File: src/rtl/dbus_stream_bridge.sv
// Buffered bidirectional byte-stream bridge, UART side (A) <-> DBUS side (B).
// Define BRIDGE_STATS_EN for delivery counters and the sticky A->B stall flag.

module dbus_stream_bridge_sync #(
  parameter int c_STAGES = 1
) (
  input  logic i_clock,
  input  logic i_resetn,
  input  logic i_d,
  output logic o_q
);
  logic [c_STAGES-1:0] sync_q, sync_d;

  always_comb begin
    sync_d    = sync_q;
    sync_d[0] = i_d;
    for (int i = 1; i < c_STAGES; i++)
      sync_d[i] = sync_q[i-1];
  end

  always_ff @(posedge i_clock or negedge i_resetn) begin
    if (!i_resetn) sync_q <= '0;
    else           sync_q <= sync_d;
  end

  assign o_q = sync_q[c_STAGES-1];
endmodule

module dbus_stream_bridge_fifo #(
  parameter int c_WIDTH = 8,
  parameter int c_POW2  = 2
) (
  input  logic               i_clock,
  input  logic               i_resetn,
  input  logic               i_push,
  input  logic [c_WIDTH-1:0] i_data,
  input  logic               i_pop,
  output logic [c_WIDTH-1:0] o_head,
  output logic [c_POW2:0]    o_level,
  output logic               o_full,
  output logic               o_empty
);
  localparam logic [c_POW2:0] FULLV = {1'b1, {c_POW2{1'b0}}};

  logic [c_WIDTH-1:0] mem_q [1<<c_POW2];
  logic [c_POW2-1:0]  wptr_q, wptr_d;
  logic [c_POW2-1:0]  rptr_q, rptr_d;
  logic [c_POW2:0]    cnt_q, cnt_d;

  always_comb begin
    wptr_d = wptr_q;
    rptr_d = rptr_q;
    cnt_d  = cnt_q;
    if (i_push) wptr_d = wptr_q + 1'b1;
    if (i_pop)  rptr_d = rptr_q + 1'b1;
    case ({i_push, i_pop})
      2'b10:   cnt_d = cnt_q + 1'b1;
      2'b01:   cnt_d = cnt_q - 1'b1;
      default: cnt_d = cnt_q;
    endcase
  end

  always_ff @(posedge i_clock or negedge i_resetn) begin
    if (!i_resetn) begin
      wptr_q <= '0;
      rptr_q <= '0;
      cnt_q  <= '0;
    end else begin
      wptr_q <= wptr_d;
      rptr_q <= rptr_d;
      cnt_q  <= cnt_d;
    end
  end

  // Storage needs no reset: the pointers define what is valid.
  always_ff @(posedge i_clock) begin
    if (i_push) mem_q[wptr_q] <= i_data;
  end

  assign o_head  = mem_q[rptr_q];
  assign o_level = cnt_q;
  assign o_full  = (cnt_q == FULLV);
  assign o_empty = (cnt_q == '0);
endmodule

module dbus_stream_bridge_src (
  input  logic i_clock,
  input  logic i_resetn,
  input  logic i_avail,
  input  logic i_full,
  output logic o_read,
  output logic o_push
);
  typedef enum logic {S_IDLE, S_READ} state_e;
  state_e state_q, state_d;

  always_ff @(posedge i_clock or negedge i_resetn) begin
    if (!i_resetn) state_q <= S_IDLE;
    else           state_q <= state_d;
  end

  always_comb begin
    state_d = state_q;
    unique case (state_q)
      S_IDLE: if (i_avail && !i_full) state_d = S_READ;
      S_READ: if (!i_avail)           state_d = S_IDLE;
      default:                        state_d = S_IDLE;
    endcase
  end

  always_comb begin
    o_read = (state_q == S_READ);
    o_push = (state_q == S_IDLE) && i_avail && !i_full;
  end
endmodule

module dbus_stream_bridge_snk #(
  parameter int c_WIDTH = 8
) (
  input  logic               i_clock,
  input  logic               i_resetn,
  input  logic               i_busy,
  input  logic               i_empty,
  input  logic [c_WIDTH-1:0] i_head,
  output logic               o_enable,
  output logic [c_WIDTH-1:0] o_data,
  output logic               o_pop
);
  typedef enum logic [1:0] {K_IDLE, K_OFFER, K_RELEASE} state_e;
  state_e             state_q, state_d;
  logic [c_WIDTH-1:0] data_q, data_d;

  always_ff @(posedge i_clock or negedge i_resetn) begin
    if (!i_resetn) begin
      state_q <= K_IDLE;
      data_q  <= '0;
    end else begin
      state_q <= state_d;
      data_q  <= data_d;
    end
  end

  always_comb begin
    state_d = state_q;
    unique case (state_q)
      K_IDLE:    if (!i_empty && !i_busy) state_d = K_OFFER;
      K_OFFER:   if (i_busy)              state_d = K_RELEASE;
      K_RELEASE: if (!i_busy)             state_d = K_IDLE;
      default:                            state_d = K_IDLE;
    endcase
  end

  // The head is popped once the consumer has taken it (busy seen high).
  always_comb begin
    o_enable = (state_q == K_OFFER);
    o_pop    = (state_q == K_OFFER) && i_busy;
    data_d   = data_q;
    if ((state_q == K_IDLE) && !i_empty && !i_busy) data_d = i_head;
    o_data   = data_q;
  end
endmodule

module dbus_stream_bridge #(
  parameter int c_WIDTH      = 8,
  parameter int c_A2BPOW2    = 2,
  parameter int c_B2APOW2    = 2,
  parameter int c_HIWATER    = 3,
  parameter int c_LOWATER    = 1,
  parameter int c_SYNCSTAGES = 1,
  parameter int c_CNTWIDTH   = 16
) (
  input  logic                 i_clock,
  input  logic                 i_resetn,
  input  logic                 i_asrc_avail,
  input  logic [c_WIDTH-1:0]   i_asrc_data,
  output logic                 o_asrc_read,
  output logic [c_WIDTH-1:0]   o_bsnk_data,
  output logic                 o_bsnk_enable,
  input  logic                 i_bsnk_busy,
  input  logic                 i_bsrc_avail,
  input  logic [c_WIDTH-1:0]   i_bsrc_data,
  output logic                 o_bsrc_read,
  output logic [c_WIDTH-1:0]   o_asnk_data,
  output logic                 o_asnk_enable,
  input  logic                 i_asnk_busy,
  output logic [c_A2BPOW2:0]   o_a2b_level,
  output logic [c_B2APOW2:0]   o_b2a_level,
  output logic                 o_a2b_full,
  output logic                 o_b2a_full,
  output logic                 o_stop
`ifdef BRIDGE_STATS_EN
  ,
  output logic [c_CNTWIDTH-1:0] o_a2b_count,
  output logic [c_CNTWIDTH-1:0] o_b2a_count,
  output logic                  o_a2b_stall
`endif
);
  localparam logic [c_A2BPOW2:0] HI = (c_A2BPOW2+1)'(c_HIWATER);
  localparam logic [c_A2BPOW2:0] LO = (c_A2BPOW2+1)'(c_LOWATER);

  if (c_SYNCSTAGES < 1 || c_LOWATER >= c_HIWATER || c_CNTWIDTH < 1) begin : g_bad
    $error("dbus_stream_bridge: illegal parameter set");
  end

  logic a_avail_s, b_avail_s, b_busy_s, a_busy_s;
  logic a2b_push, a2b_pop, a2b_empty;
  logic b2a_push, b2a_pop, b2a_empty;
  logic [c_WIDTH-1:0] a2b_head, b2a_head;
  logic stop_q, stop_d;

  dbus_stream_bridge_sync #(.c_STAGES(c_SYNCSTAGES)) u_sy_aa (
    .i_clock, .i_resetn, .i_d(i_asrc_avail), .o_q(a_avail_s));
  dbus_stream_bridge_sync #(.c_STAGES(c_SYNCSTAGES)) u_sy_ba (
    .i_clock, .i_resetn, .i_d(i_bsrc_avail), .o_q(b_avail_s));
  dbus_stream_bridge_sync #(.c_STAGES(c_SYNCSTAGES)) u_sy_bb (
    .i_clock, .i_resetn, .i_d(i_bsnk_busy), .o_q(b_busy_s));
  dbus_stream_bridge_sync #(.c_STAGES(c_SYNCSTAGES)) u_sy_ab (
    .i_clock, .i_resetn, .i_d(i_asnk_busy), .o_q(a_busy_s));

  dbus_stream_bridge_src u_a_src (
    .i_clock, .i_resetn, .i_avail(a_avail_s), .i_full(o_a2b_full),
    .o_read(o_asrc_read), .o_push(a2b_push));

  dbus_stream_bridge_fifo #(.c_WIDTH(c_WIDTH), .c_POW2(c_A2BPOW2)) u_a2b (
    .i_clock, .i_resetn, .i_push(a2b_push), .i_data(i_asrc_data),
    .i_pop(a2b_pop), .o_head(a2b_head), .o_level(o_a2b_level),
    .o_full(o_a2b_full), .o_empty(a2b_empty));

  dbus_stream_bridge_snk #(.c_WIDTH(c_WIDTH)) u_b_snk (
    .i_clock, .i_resetn, .i_busy(b_busy_s), .i_empty(a2b_empty),
    .i_head(a2b_head), .o_enable(o_bsnk_enable), .o_data(o_bsnk_data),
    .o_pop(a2b_pop));

  dbus_stream_bridge_src u_b_src (
    .i_clock, .i_resetn, .i_avail(b_avail_s), .i_full(o_b2a_full),
    .o_read(o_bsrc_read), .o_push(b2a_push));

  dbus_stream_bridge_fifo #(.c_WIDTH(c_WIDTH), .c_POW2(c_B2APOW2)) u_b2a (
    .i_clock, .i_resetn, .i_push(b2a_push), .i_data(i_bsrc_data),
    .i_pop(b2a_pop), .o_head(b2a_head), .o_level(o_b2a_level),
    .o_full(o_b2a_full), .o_empty(b2a_empty));

  dbus_stream_bridge_snk #(.c_WIDTH(c_WIDTH)) u_a_snk (
    .i_clock, .i_resetn, .i_busy(a_busy_s), .i_empty(b2a_empty),
    .i_head(b2a_head), .o_enable(o_asnk_enable), .o_data(o_asnk_data),
    .o_pop(b2a_pop));

  // Hysteresis between the watermarks keeps CTS from chattering.
  always_comb begin
    stop_d = stop_q;
    if (o_a2b_level >= HI)      stop_d = 1'b1;
    else if (o_a2b_level <= LO) stop_d = 1'b0;
  end

  always_ff @(posedge i_clock or negedge i_resetn) begin
    if (!i_resetn) stop_q <= 1'b0;
    else           stop_q <= stop_d;
  end

  assign o_stop = stop_q;

`ifdef BRIDGE_STATS_EN
  logic [c_CNTWIDTH-1:0] a2b_cnt_q, a2b_cnt_d;
  logic [c_CNTWIDTH-1:0] b2a_cnt_q, b2a_cnt_d;
  logic                  stall_q, stall_d;

  // Source idle with avail pending means it is waiting on a full FIFO.
  always_comb begin
    a2b_cnt_d = a2b_pop ? a2b_cnt_q + 1'b1 : a2b_cnt_q;
    b2a_cnt_d = b2a_pop ? b2a_cnt_q + 1'b1 : b2a_cnt_q;
    stall_d   = stall_q | (a_avail_s & ~o_asrc_read & o_a2b_full);
  end

  always_ff @(posedge i_clock or negedge i_resetn) begin
    if (!i_resetn) begin
      a2b_cnt_q <= '0;
      b2a_cnt_q <= '0;
      stall_q   <= 1'b0;
    end else begin
      a2b_cnt_q <= a2b_cnt_d;
      b2a_cnt_q <= b2a_cnt_d;
      stall_q   <= stall_d;
    end
  end

  assign o_a2b_count = a2b_cnt_q;
  assign o_b2a_count = b2a_cnt_q;
  assign o_a2b_stall = stall_q;
`endif
endmodule

File: config.mk
export PLATFORM = ihp-sg13g2
export DESIGN_NAME = dbus_stream_bridge
export DESIGN_NICKNAME = d
export VERILOG_FILES = /design/src/rtl/dbus_stream_bridge.sv
export SDC_FILE = /design/constraint.sdc
export NUM_CORES = 1
export LEC_CHECK = 0
export ABC_CLOCK_PERIOD_IN_PS = 3000
export BUFFER_PORTS_ARGS = -buffer_cell sg13g2_buf_2
export CAP_MARGIN = 20
export CELL_PAD_IN_SITES_DETAIL_PLACEMENT = 0
export CELL_PAD_IN_SITES_GLOBAL_PLACEMENT = 1
export CORE_ASPECT_RATIO = 0.6
export CORE_UTILIZATION = 40
export CTS_BUF_LIST = sg13g2_buf_8
export CTS_CLUSTER_SIZE = 5
export DETAILED_ROUTE_END_ITERATION = 8
export PLACE_DENSITY_LB_ADDON = 0.25
export SYNTH_ARGS = -nofsm -noshare
export SYNTH_HDL_FRONTEND = slang
export SYNTH_SLANG_ARGS = --single-unit
File: constraint.sdc
create_clock -name i_clock -period 3 [get_ports i_clock]
set_clock_uncertainty 0.05 [all_clocks]
set_input_delay 0.15 -clock i_clock [delete_from_list [all_inputs] [get_ports i_clock]]
set_output_delay 0.15 -clock i_clock [all_outputs]
set_load 0.01 [all_outputs]
# After elaboration in Yosys (flattened, before gate mapping)
# Memories as Yosys holds them, arrays and structs flattened. A register that Yosys moved wholly into a read port is not among the register bits.
# Cells that the tools add are included.
# classes
addsub	8
n_lt_le_gt_ge	2
eq_ne	16
mux	22
bitwise_logic	2
reduce_logical	31
# op_table
op	count
$logic_and 1x1->1	14
$mux 2	6
$pmux 2 s3	2
$pmux 3 s2	2
$mux 1	10
$add 2x1->2 const B	4
$eq 2x1->1 const B	4
$eq 2x2->1 const B	4
$logic_not 1->1	8
$ne 2x1->1 const B	4
$add 3x1->3 const B	2
$eq 3x3->1 const B	2
$logic_not 3->1	2
$reduce_and 3->1	2
$reduce_bool 2->1	3
$sub 3x1->3 const B	2
$logic_not 2->1	2
$ne 2x2->1 const B	2
$pmux 1 s2	2
$ge 3x2->1 const B	1
$le 3x1->1 const B	1
$not 1->1	2
# totals
register_bits	25
ramBits	64
word_cells	98
mem_count	2
# mem_list
memory	depth	width	rd	rd_clocked_by_memory_dff	wr	line_no	text
u_a2b.mem_q	4	8	1	1	1	45	logic [c_WIDTH-1:0] mem_q [1<<c_POW2];
u_b2a.mem_q	4	8	1	1	1	45	

# Depth between registers and ports, before layout
# Gate-level depths: netlist (run 1).
# logic_depth
ltp_word	5
depth_mapped	6
ltp_nobuf	4

# By module
# From an unflattened synthesis (run 1), not the netlist that was laid out.
# hier_totals
cells_unflattened	284
hier_area_um2	8162.9
# modules_own_cells
mod	instances	cells_per_inst	area_per_inst_um2
dbus_stream_bridge_fifo at u_b2a	1	110	3166.1
dbus_stream_bridge_fifo at u_a2b	1	107	3108.0
dbus_stream_bridge_snk	2	25	716.7
dbus_stream_bridge_sync	4	1	49.0
dbus_stream_bridge_src	2	5	96.2
dbus_stream_bridge	1	3	67.1

# Worst setup path before layout (run 1)
# No wires, ideal clock.
# synth_path
path_type	register -> register
from	register u_a2b.cnt_q[0], in the netlist u_a2b.o_level[0]
to	memory u_a2b.mem_q[3][0]
setup_ns	0.122
t_arrival_ns	0.888
slack_ns	1.940
stages_incl_launch_ff	7
path_buffers	2
synth_period_minus_slack_ns	1.060
path_cell_list	dfrbpq_1 buf_8 nor2_2 a21oi_2 and3_1 buf_8 mux2_1
# synth_between
elab_chain_cells	5
# synth_lines
item	line_no	text
start: declaration	48	logic [c_POW2:0] cnt_q, cnt_d;
start signal: assignment	71	cnt_q <= cnt_d;
$eq 3x3->1	82	assign o_full = (cnt_q == FULLV);
$logic_not 1->1	113	o_push = (state_q == S_IDLE) && i_avail && !i_full;
$logic_and 1x1->1	113	
$mux 1	77	if (i_push) mem_q[wptr_q] <= i_data;
$mux 1 (not written as such)	77	
end: declaration	45	
# Every way passes these cells.

# Worst setup path after layout (run 1)
# layout_path
from	register u_b2a.cnt_q[1], in the netlist u_b2a.o_level[1]
to	memory u_b2a.mem_q[1][1]
# layout_between
elab_chain_cells	5
# layout_lines
item	line_no
start: declaration	48
start signal: assignment	71
$eq 3x3->1	82
$logic_not 1->1	113
$logic_and 1x1->1	113
$mux 1	77
$mux 1 (not written as such)	77
end: declaration	45
# Every way passes these cells.

==> results of run 1 <==
==> cell usage after synthesis (all sizes together) <==
master  count  area [um^2]
dfrbpq    105         5140
mux2       80         1450
buf        16          223
mux4       16          610
nand3       9         81.6
o21ai       8         72.6
xnor2       8          116
inv         7         38.1
nand2       7         58.1
nor2b       7         63.5
nand2b      6         59.9
nand3b      6         76.2
nor2        6         50.8
xor2        6         87.1
a21oi       4         47.2
and2        4         36.3
nor3        4         36.3
a22oi       3         32.5
and3        2         25.4
and4        2         29.0
or4         2         29.0
nor4        1         10.9
or2         1         9.07
tiehi       1         7.26
==> final timing paths <==
kind                                   from                 to  slack, ns  depth (start not counted)
setup reg to reg           u_b2a.o_level[1]  u_b2a.mem_q[1][1]       1.51                          4
setup / recovery           u_b2a.o_level[1]  u_b2a.mem_q[1][1]       1.51                          4
max in group asynchronous          i_resetn  u_b_snk.o_data[6]       2.25                          3
hold / removal               i_bsrc_data[3]  u_b2a.mem_q[3][3]       0.08                          2
hold reg to reg             u_a2b.rptr_q[1]    u_a2b.rptr_q[1]       0.23                          1
min in group asynchronous          i_resetn   u_b2a.o_level[2]       0.12                          1
==> state kept, by name, indices dropped and copies added (netlist names) <==
| register | count |
|---|---|
| u_b2a.o_level | 3 |
| u_a2b.rptr_q | 2 |
| u_sy_bb.o_q | 1 |
| u_b_snk.state_q | 2 |
| u_b_snk.o_data | 8 |
| u_a_snk.o_data | 8 |
| u_sy_aa.o_q | 1 |
| o_stop | 1 |
| u_a2b.mem_q | 32 |
| u_a2b.o_level | 3 |
| u_b2a.wptr_q | 2 |
| u_sy_ba.o_q | 1 |
| u_a2b.wptr_q | 2 |
| u_sy_ab.o_q | 1 |
| u_a_snk.state_q | 2 |
| u_b2a.rptr_q | 2 |
| u_b_src.o_read | 1 |
| u_b2a.mem_q | 32 |
| u_a_src.o_read | 1 |
==> report_power, final <==
group / switching, mW / internal (mW)
Clock: 0.337 / 0.420
Sequential: 0.255 / 2.80
Combinational: 0.460 / 0.812
==> critical path, delay by kind of cell, from the launching register on <==
family	cells	cell delay, ns
mux	1	0.25
flops	1	0.27
simple gates	2	0.61
compound gates	1	0.18
==> cell type report <==
type	instances	area share
Sequential cell	105	0.531
Tie cell	64	0.0480
Inverter	7	0.00394
Multi-Input combinational cell	182	0.308
Clock buffer	17	0.0414
Timing Repair Buffer	67	0.0633
Clock inverter	7	0.00394
==> repair_timing <==
item / in CTS / in global routing
endpoints found under the hold margin: 4 / 0
hold buffers: 4 / 0
endpoints found under the setup margin: 0 / 0
==> layer usage <==
layer | routed length [um] | global-route usage
Metal5 | 0 | 0
Metal2 | 6050 | 0.115
Metal3 | 6310 | 0.0993
Metal4 | 60 | 0
==> cell families (layout without fill, tap and decap cells) <==
group	Yosys count	in the layout
buffers and inverters	23	98
AND/OR/NAND/NOR	57	57
other	1	64
multiplexers	96	96
flip-flops	105	105
AO/OA/AOI/OAI	15	15
XOR/XNOR	14	14
==> impl_metrics.toml, run 1 <==
[global_routing]
number_of_global_route_vias_before_repair = 2914
grt_use_total = 0.0534
global_route.overflow_total = 0
grt_pass1_wl_um = 19400
antenna_found_initial = 0
pin_count_of_the_biggest_net_entering_global_routing = 17

[cts]
h-tree-depth = 4
clkSinkCount = 105
worst_setup_hold_path_clk_slew_ns = 0.03
clock_tree_from_tritoncts = "built"
cts-root-to-sink-buffers = 2
cts_root_buffer = "sg13g2_buf_8"
clk_latency_worst_skew_pair_ns = 0.23
cts_setup_buffers = 0
post_cts.resized_instances = 0
cts_inserted_buffers = 17

[floorplan]
initial_utilization = 0.410
floorplan.rows = 29
dieWidth_um = 222
pin_count = 51
core-area_um2 = 20500
die_area_um2 = 32700
taps = 0
chipHeight_um = 147

[placement]
dp.final_hpwl_um = 9150
port_buffers = 50
placement.setup.worst_slack_ns = 1.54
gp_routability_congestion = 0.453
total_placed_cells_including_tap_cells = 421
place_area_um2 = 9180

[finish]
post-route-cell-area_um2 = 9680
insertedDiodeCount = 0
area_delta_synth_final_pct = 15.3
fillerInstances = 1139
final_cell_mix = "105 x sg13g2_dfrbpq_1, 80 x sg13g2_mux2_1, 64 x sg13g2_tiehi, 50 x sg13g2_buf_2, 17 x sg13g2_buf_8"
multi_input_comb_area_um2 = 2980
final_core_utilization = 0.473
seqCellArea_um2 = 5140
layout.cells.most_common = "sg13g2_dfrbpq_1"
fin_cells = 449
drive_gt1_frac = 0.165
finish.net_count = 466

[routing]
route.detailed.vias_per_inst = 5.81
detail_route.wl_per_cell_um = 27.7
starting_drc_count_in_detailed_routing = 109
remaining_drc_errors = 0
drt_pass1_iterations = 6
vias_after_detailed_routing = 2610
drt_wl_total_um = 12400
ant_nets = 0

[yosys]
synth.mux.area_fraction = 0.246
syn_inst = 311
avgSynthCellArea_um2 = 27.0
post_synthesis_compound_gate_area_fraction = 0.0181
yosys_warnings = 1
synth_area_um2 = 8400
seq_area_frac_synth = 0.613
synth.distinct_cells = 31
combinational_family_with_the_most_area_after_synthesis = "multiplexers"
ys_seq_elements = 105
xor_xnor_fraction_of_synth_area = 0.0242
simple_logic_cell_fraction_of_the_synthesized_area = 0.0674

[timing]
final-setup-viol-count = 0
period_needed_ns = 1.49
number_of_max_fanout_violations_in_the_final_report = 1
postLayoutSetupSlackWorst_ns = 1.51
rsz0062_at_grt = "false"
max_slew_margin = 0.771
final-max-slew-violation-count = 0
fmaxAchievable_mhz = 672
final.setup.tns_ns = 0
hold_violations = 0
hold-worst-slack_ns = 0.0802
max_slew.worst_pin.slew_ns = 0.573
timing.final.crit_share = 0.496

[min_path]
holdCritPathClass = "input port to register"

[run_status]
failed_checks = "max-fanout violations"
run_status = "finished with violations"

[power_and_ir_drop]
power_per_standard_cell_area_nw_per_um2 = 525
post-layout-total-power_mw = 5.09
leakagePower_nw = 735
ir_drop_mv = 8.85

[critical_path]
path_class = "register to register"
path_max_fanout = 8
worstSetupStartpointType = "register"
max_stage_delay_ns = 0.53
cp_cell_sequence = "nor2_2, a21oi_2, nand3b_1, mux2_1"
worst_ep_arrival_time_ns = 1.55
cp-end-kind = "register"
crit_required_ns = 3.06
crit_slowest_cell = "sg13g2_nand3b_1"

[run]
max_cap_viol_count = 0
(Power assumes the default switching activity.)
==> inputs of run 2 (changes only) <==
--- a/config.mk
+++ b/config.mk
@@ -5,7 +5,8 @@
 export SDC_FILE = /design/constraint.sdc
 export NUM_CORES = 1
 export LEC_CHECK = 0
-export ABC_CLOCK_PERIOD_IN_PS = 3000
+export ABC_AREA = 1
+export ABC_CLOCK_PERIOD_IN_PS = 1400
 export BUFFER_PORTS_ARGS = -buffer_cell sg13g2_buf_2
 export CAP_MARGIN = 20
 export CELL_PAD_IN_SITES_DETAIL_PLACEMENT = 0
==> constraint.sdc (replaced) <==
create_clock -name i_clock -period 1.4 [get_ports i_clock]
set_clock_uncertainty 0.05 [all_clocks]
set_input_delay 0.07 -clock i_clock [delete_from_list [all_inputs] [get_ports i_clock]]
set_output_delay 0.07 -clock i_clock [all_outputs]
set_load 0.01 [all_outputs]
==> run 2 against run 1 <==
Effect of this change:
- the run still ends with max-fanout violations unresolved
- first-iteration DRC count rose by 35%
- critical path depth up 1
- flip-flop and latch count unchanged
- critical endpoint is now u_a2b.mem_q[2][5]
- largest power group unchanged
- die area rose by 1.5%
- area after synthesis increased by 1.8%
- total power rose by 110%
- sequential share of layout area down 2.5 points
==> impl_metrics.toml, run 2 <==
[timing]
final-max-slew-violation-count = 0
period_needed_ns = 1.23
rsz0062_at_grt = "false"
max_slew_margin = 0.894
hold-worst-slack_ns = 0.0255
hold_violations = 0
max_slew.worst_pin.slew_ns = 0.266
fmaxAchievable_mhz = 814
final-setup-viol-count = 0
timing.final.crit_share = 0.878
number_of_max_fanout_violations_in_the_final_report = 1
final.setup.tns_ns = 0

[floorplan]
chipHeight_um = 148
dieWidth_um = 224
floorplan.rows = 29
die_area_um2 = 33200
taps = 0
core-area_um2 = 20600
pin_count = 51
initial_utilization = 0.414

[critical_path]
crit_required_ns = 1.45
cp-endpoint = "u_a2b.mem_q[2][5]"
timing.rr.start = "u_a2b.o_level[0]"
rr_endpoint = "u_a2b.mem_q[2][5]"
crit_path_launch = "u_a2b.o_level[0]"
worst-r2r-cell-count = 5
path_max_fanout = 8
setup.reg_to_reg.worst_slack_ns = 0.17
worstSetupStartpointType = "register"
path_class = "register to register"
worst_ep_arrival_time_ns = 1.28
cp-end-kind = "register"

[cts]
clk_latency_worst_skew_pair_ns = 0.23
post_cts.resized_instances = 0
clock_tree_from_tritoncts = "built"
h-tree-depth = 4
cts_inserted_buffers = 17
worst_setup_hold_path_clk_slew_ns = 0.03
cts-root-to-sink-buffers = 2
cts_root_buffer = "sg13g2_buf_8"
clkSinkCount = 105

[yosys]
synthTopCellsByCount = "114 x sg13g2_nand2_1, 105 x sg13g2_dfrbpq_1, 67 x sg13g2_o21ai_1"
simple_logic_cell_fraction_of_the_synthesized_area = 0.141
synth.distinct_cells = 24
synth_top_cell_area_share = 0.602
post_synth_main_area_contributors = "sg13g2_dfrbpq_1 60%, sg13g2_nand2_1 9.7%, sg13g2_o21ai_1 7.1%, sg13g2_inv_1 4.1%, sg13g2_a21oi_1 4.0%"
synth_area_um2 = 8550
avgSynthCellArea_um2 = 17.4
synthFlopType = "sg13g2_dfrbpq_1"
seq_area_frac_synth = 0.602
ys_seq_elements = 105
xor_xnor_fraction_of_synth_area = 0.0187
post_synthesis_compound_gate_area_fraction = 0.135
syn_inst = 492
yosys_warnings = 1
netlist.top_cell.by_area = "sg13g2_dfrbpq_1"
post-synth-top-count-cell = "sg13g2_nand2_1"
synth.mux.area_fraction = 0.0340
combinational_family_with_the_most_area_after_synthesis = "simple AND/OR/NAND/NOR gates"

[routing]
route.detailed.vias_per_inst = 5.33
drt_pass1_iterations = 4
detail_route.wl_per_cell_um = 22.5
drt_wl_total_um = 14800
vias_after_detailed_routing = 3518
ant_nets = 0
starting_drc_count_in_detailed_routing = 147
remaining_drc_errors = 0

[run_status]
run_status = "finished with violations"
failed_checks = "max-fanout violations"

[finish]
reg_top3 = "u_a2b.mem_q (32), u_b2a.mem_q (32)"
final_core_utilization = 0.492
final_cell_mix = "114 x sg13g2_nand2_1, 105 x sg13g2_dfrbpq_1, 71 x sg13g2_inv_1, 67 x sg13g2_o21ai_1, 64 x sg13g2_tiehi"
insertedDiodeCount = 0
finish.net_count = 677
area_delta_synth_final_pct = 18.8
layout.cells.most_common = "sg13g2_nand2_1"
drive_gt1_frac = 0.135
fillerInstances = 1186

[global_routing]
global_route.overflow_total = 0
antenna_found_initial = 0
pin_count_of_the_biggest_net_entering_global_routing = 17
number_of_global_route_vias_before_repair = 3768
grt_pass1_wl_um = 23600
grt_use_total = 0.0622

[power_and_ir_drop]
power_per_standard_cell_area_nw_per_um2 = 1070
leakagePower_nw = 708
ir_drop_mv = 14.0

[min_path]
holdCritPathClass = "input port to register"
hold-path-cell-count = 3

[run]
max_cap_viol_count = 0

[placement]
dp.final_hpwl_um = 11600
port_buffers = 50
gp_routability_congestion = 0.499
run 2: report_power, final:
group	switching, mW	total [mW]	internal, mW
clock network	0.720	1.62	0.901
logic	1.52	2.72	1.20
registers	0.517	6.52	6.01
run 2: metrics by stage:
step           instance area, um^2  total power [mW]  std cells  setup slack [ns]
2_1_floorplan                 9010              8.32        555             0.346
3_3_place_gp                  9520              9.22        624             0.254
3_5_place_dp                  9520              9.30        624             0.156
4_1_cts                      10200              11.0        660             0.151
5_1_grt                      10200              11.5        660           0.00394
6_report                     10200              10.9        660             0.171
run 2: cell type report:
type,instances,area (um^2),area share
Inverter,66,367,0.0361
Clock inverter,7,38.1,0.00375
Timing Repair Buffer,99,934,0.0920
Multi-Input combinational cell,302,2810,0.276
Sequential cell,105,5140,0.507
Tie cell,64,464,0.0457
Clock buffer,17,401,0.0395
run 2: repair_timing:
item / CTS / global route
hold buffers: 12 / 0
hold endpoints to repair: 35 / 0
setup buffers: 0 / 0
run 2: kinds of logic after synthesis:
family                    count (synthesis)
other                                     1
AOI/OAI and AO/OA                       123
xor gates and xnor gates                 11
and+or+nand+nor                         152
buffers and inverters                    84
muxes                                    16
DFF                                     105
run 2: metal layers:
metal / wire [um] / track usage
Metal5: 0 / 0
Metal2: 6720 / 0.130
Metal3: 7990 / 0.119
Metal4: 130 / 0
run 2: worst min-delay path by stage:
| stage | startpoint | endpoint | slack, ns |
|---|---|---|---|
| floorplan | i_asrc_avail | u_sy_aa.o_q | 0.05 |
| global placement | i_bsrc_avail | u_sy_ba.o_q | 0.11 |
| detailed placement | i_bsnk_busy | u_sy_bb.o_q | 0.11 |
| CTS | i_asrc_data[0] | u_a2b.mem_q[0][0] | 0.02 |
| global route | i_resetn | u_b_snk.o_data[4] | 0.02 |
| finish | i_asrc_data[0] | u_a2b.mem_q[0][0] | 0.03 |
run 2: critical path: stages, from the launching register on:
cell             delay [ns]
sg13g2_dfrbpq_1        0.23
sg13g2_nor2_2          0.09
sg13g2_a21oi_1         0.18
sg13g2_nand3_1         0.29
sg13g2_buf_4           0.17
sg13g2_o21ai_1         0.09
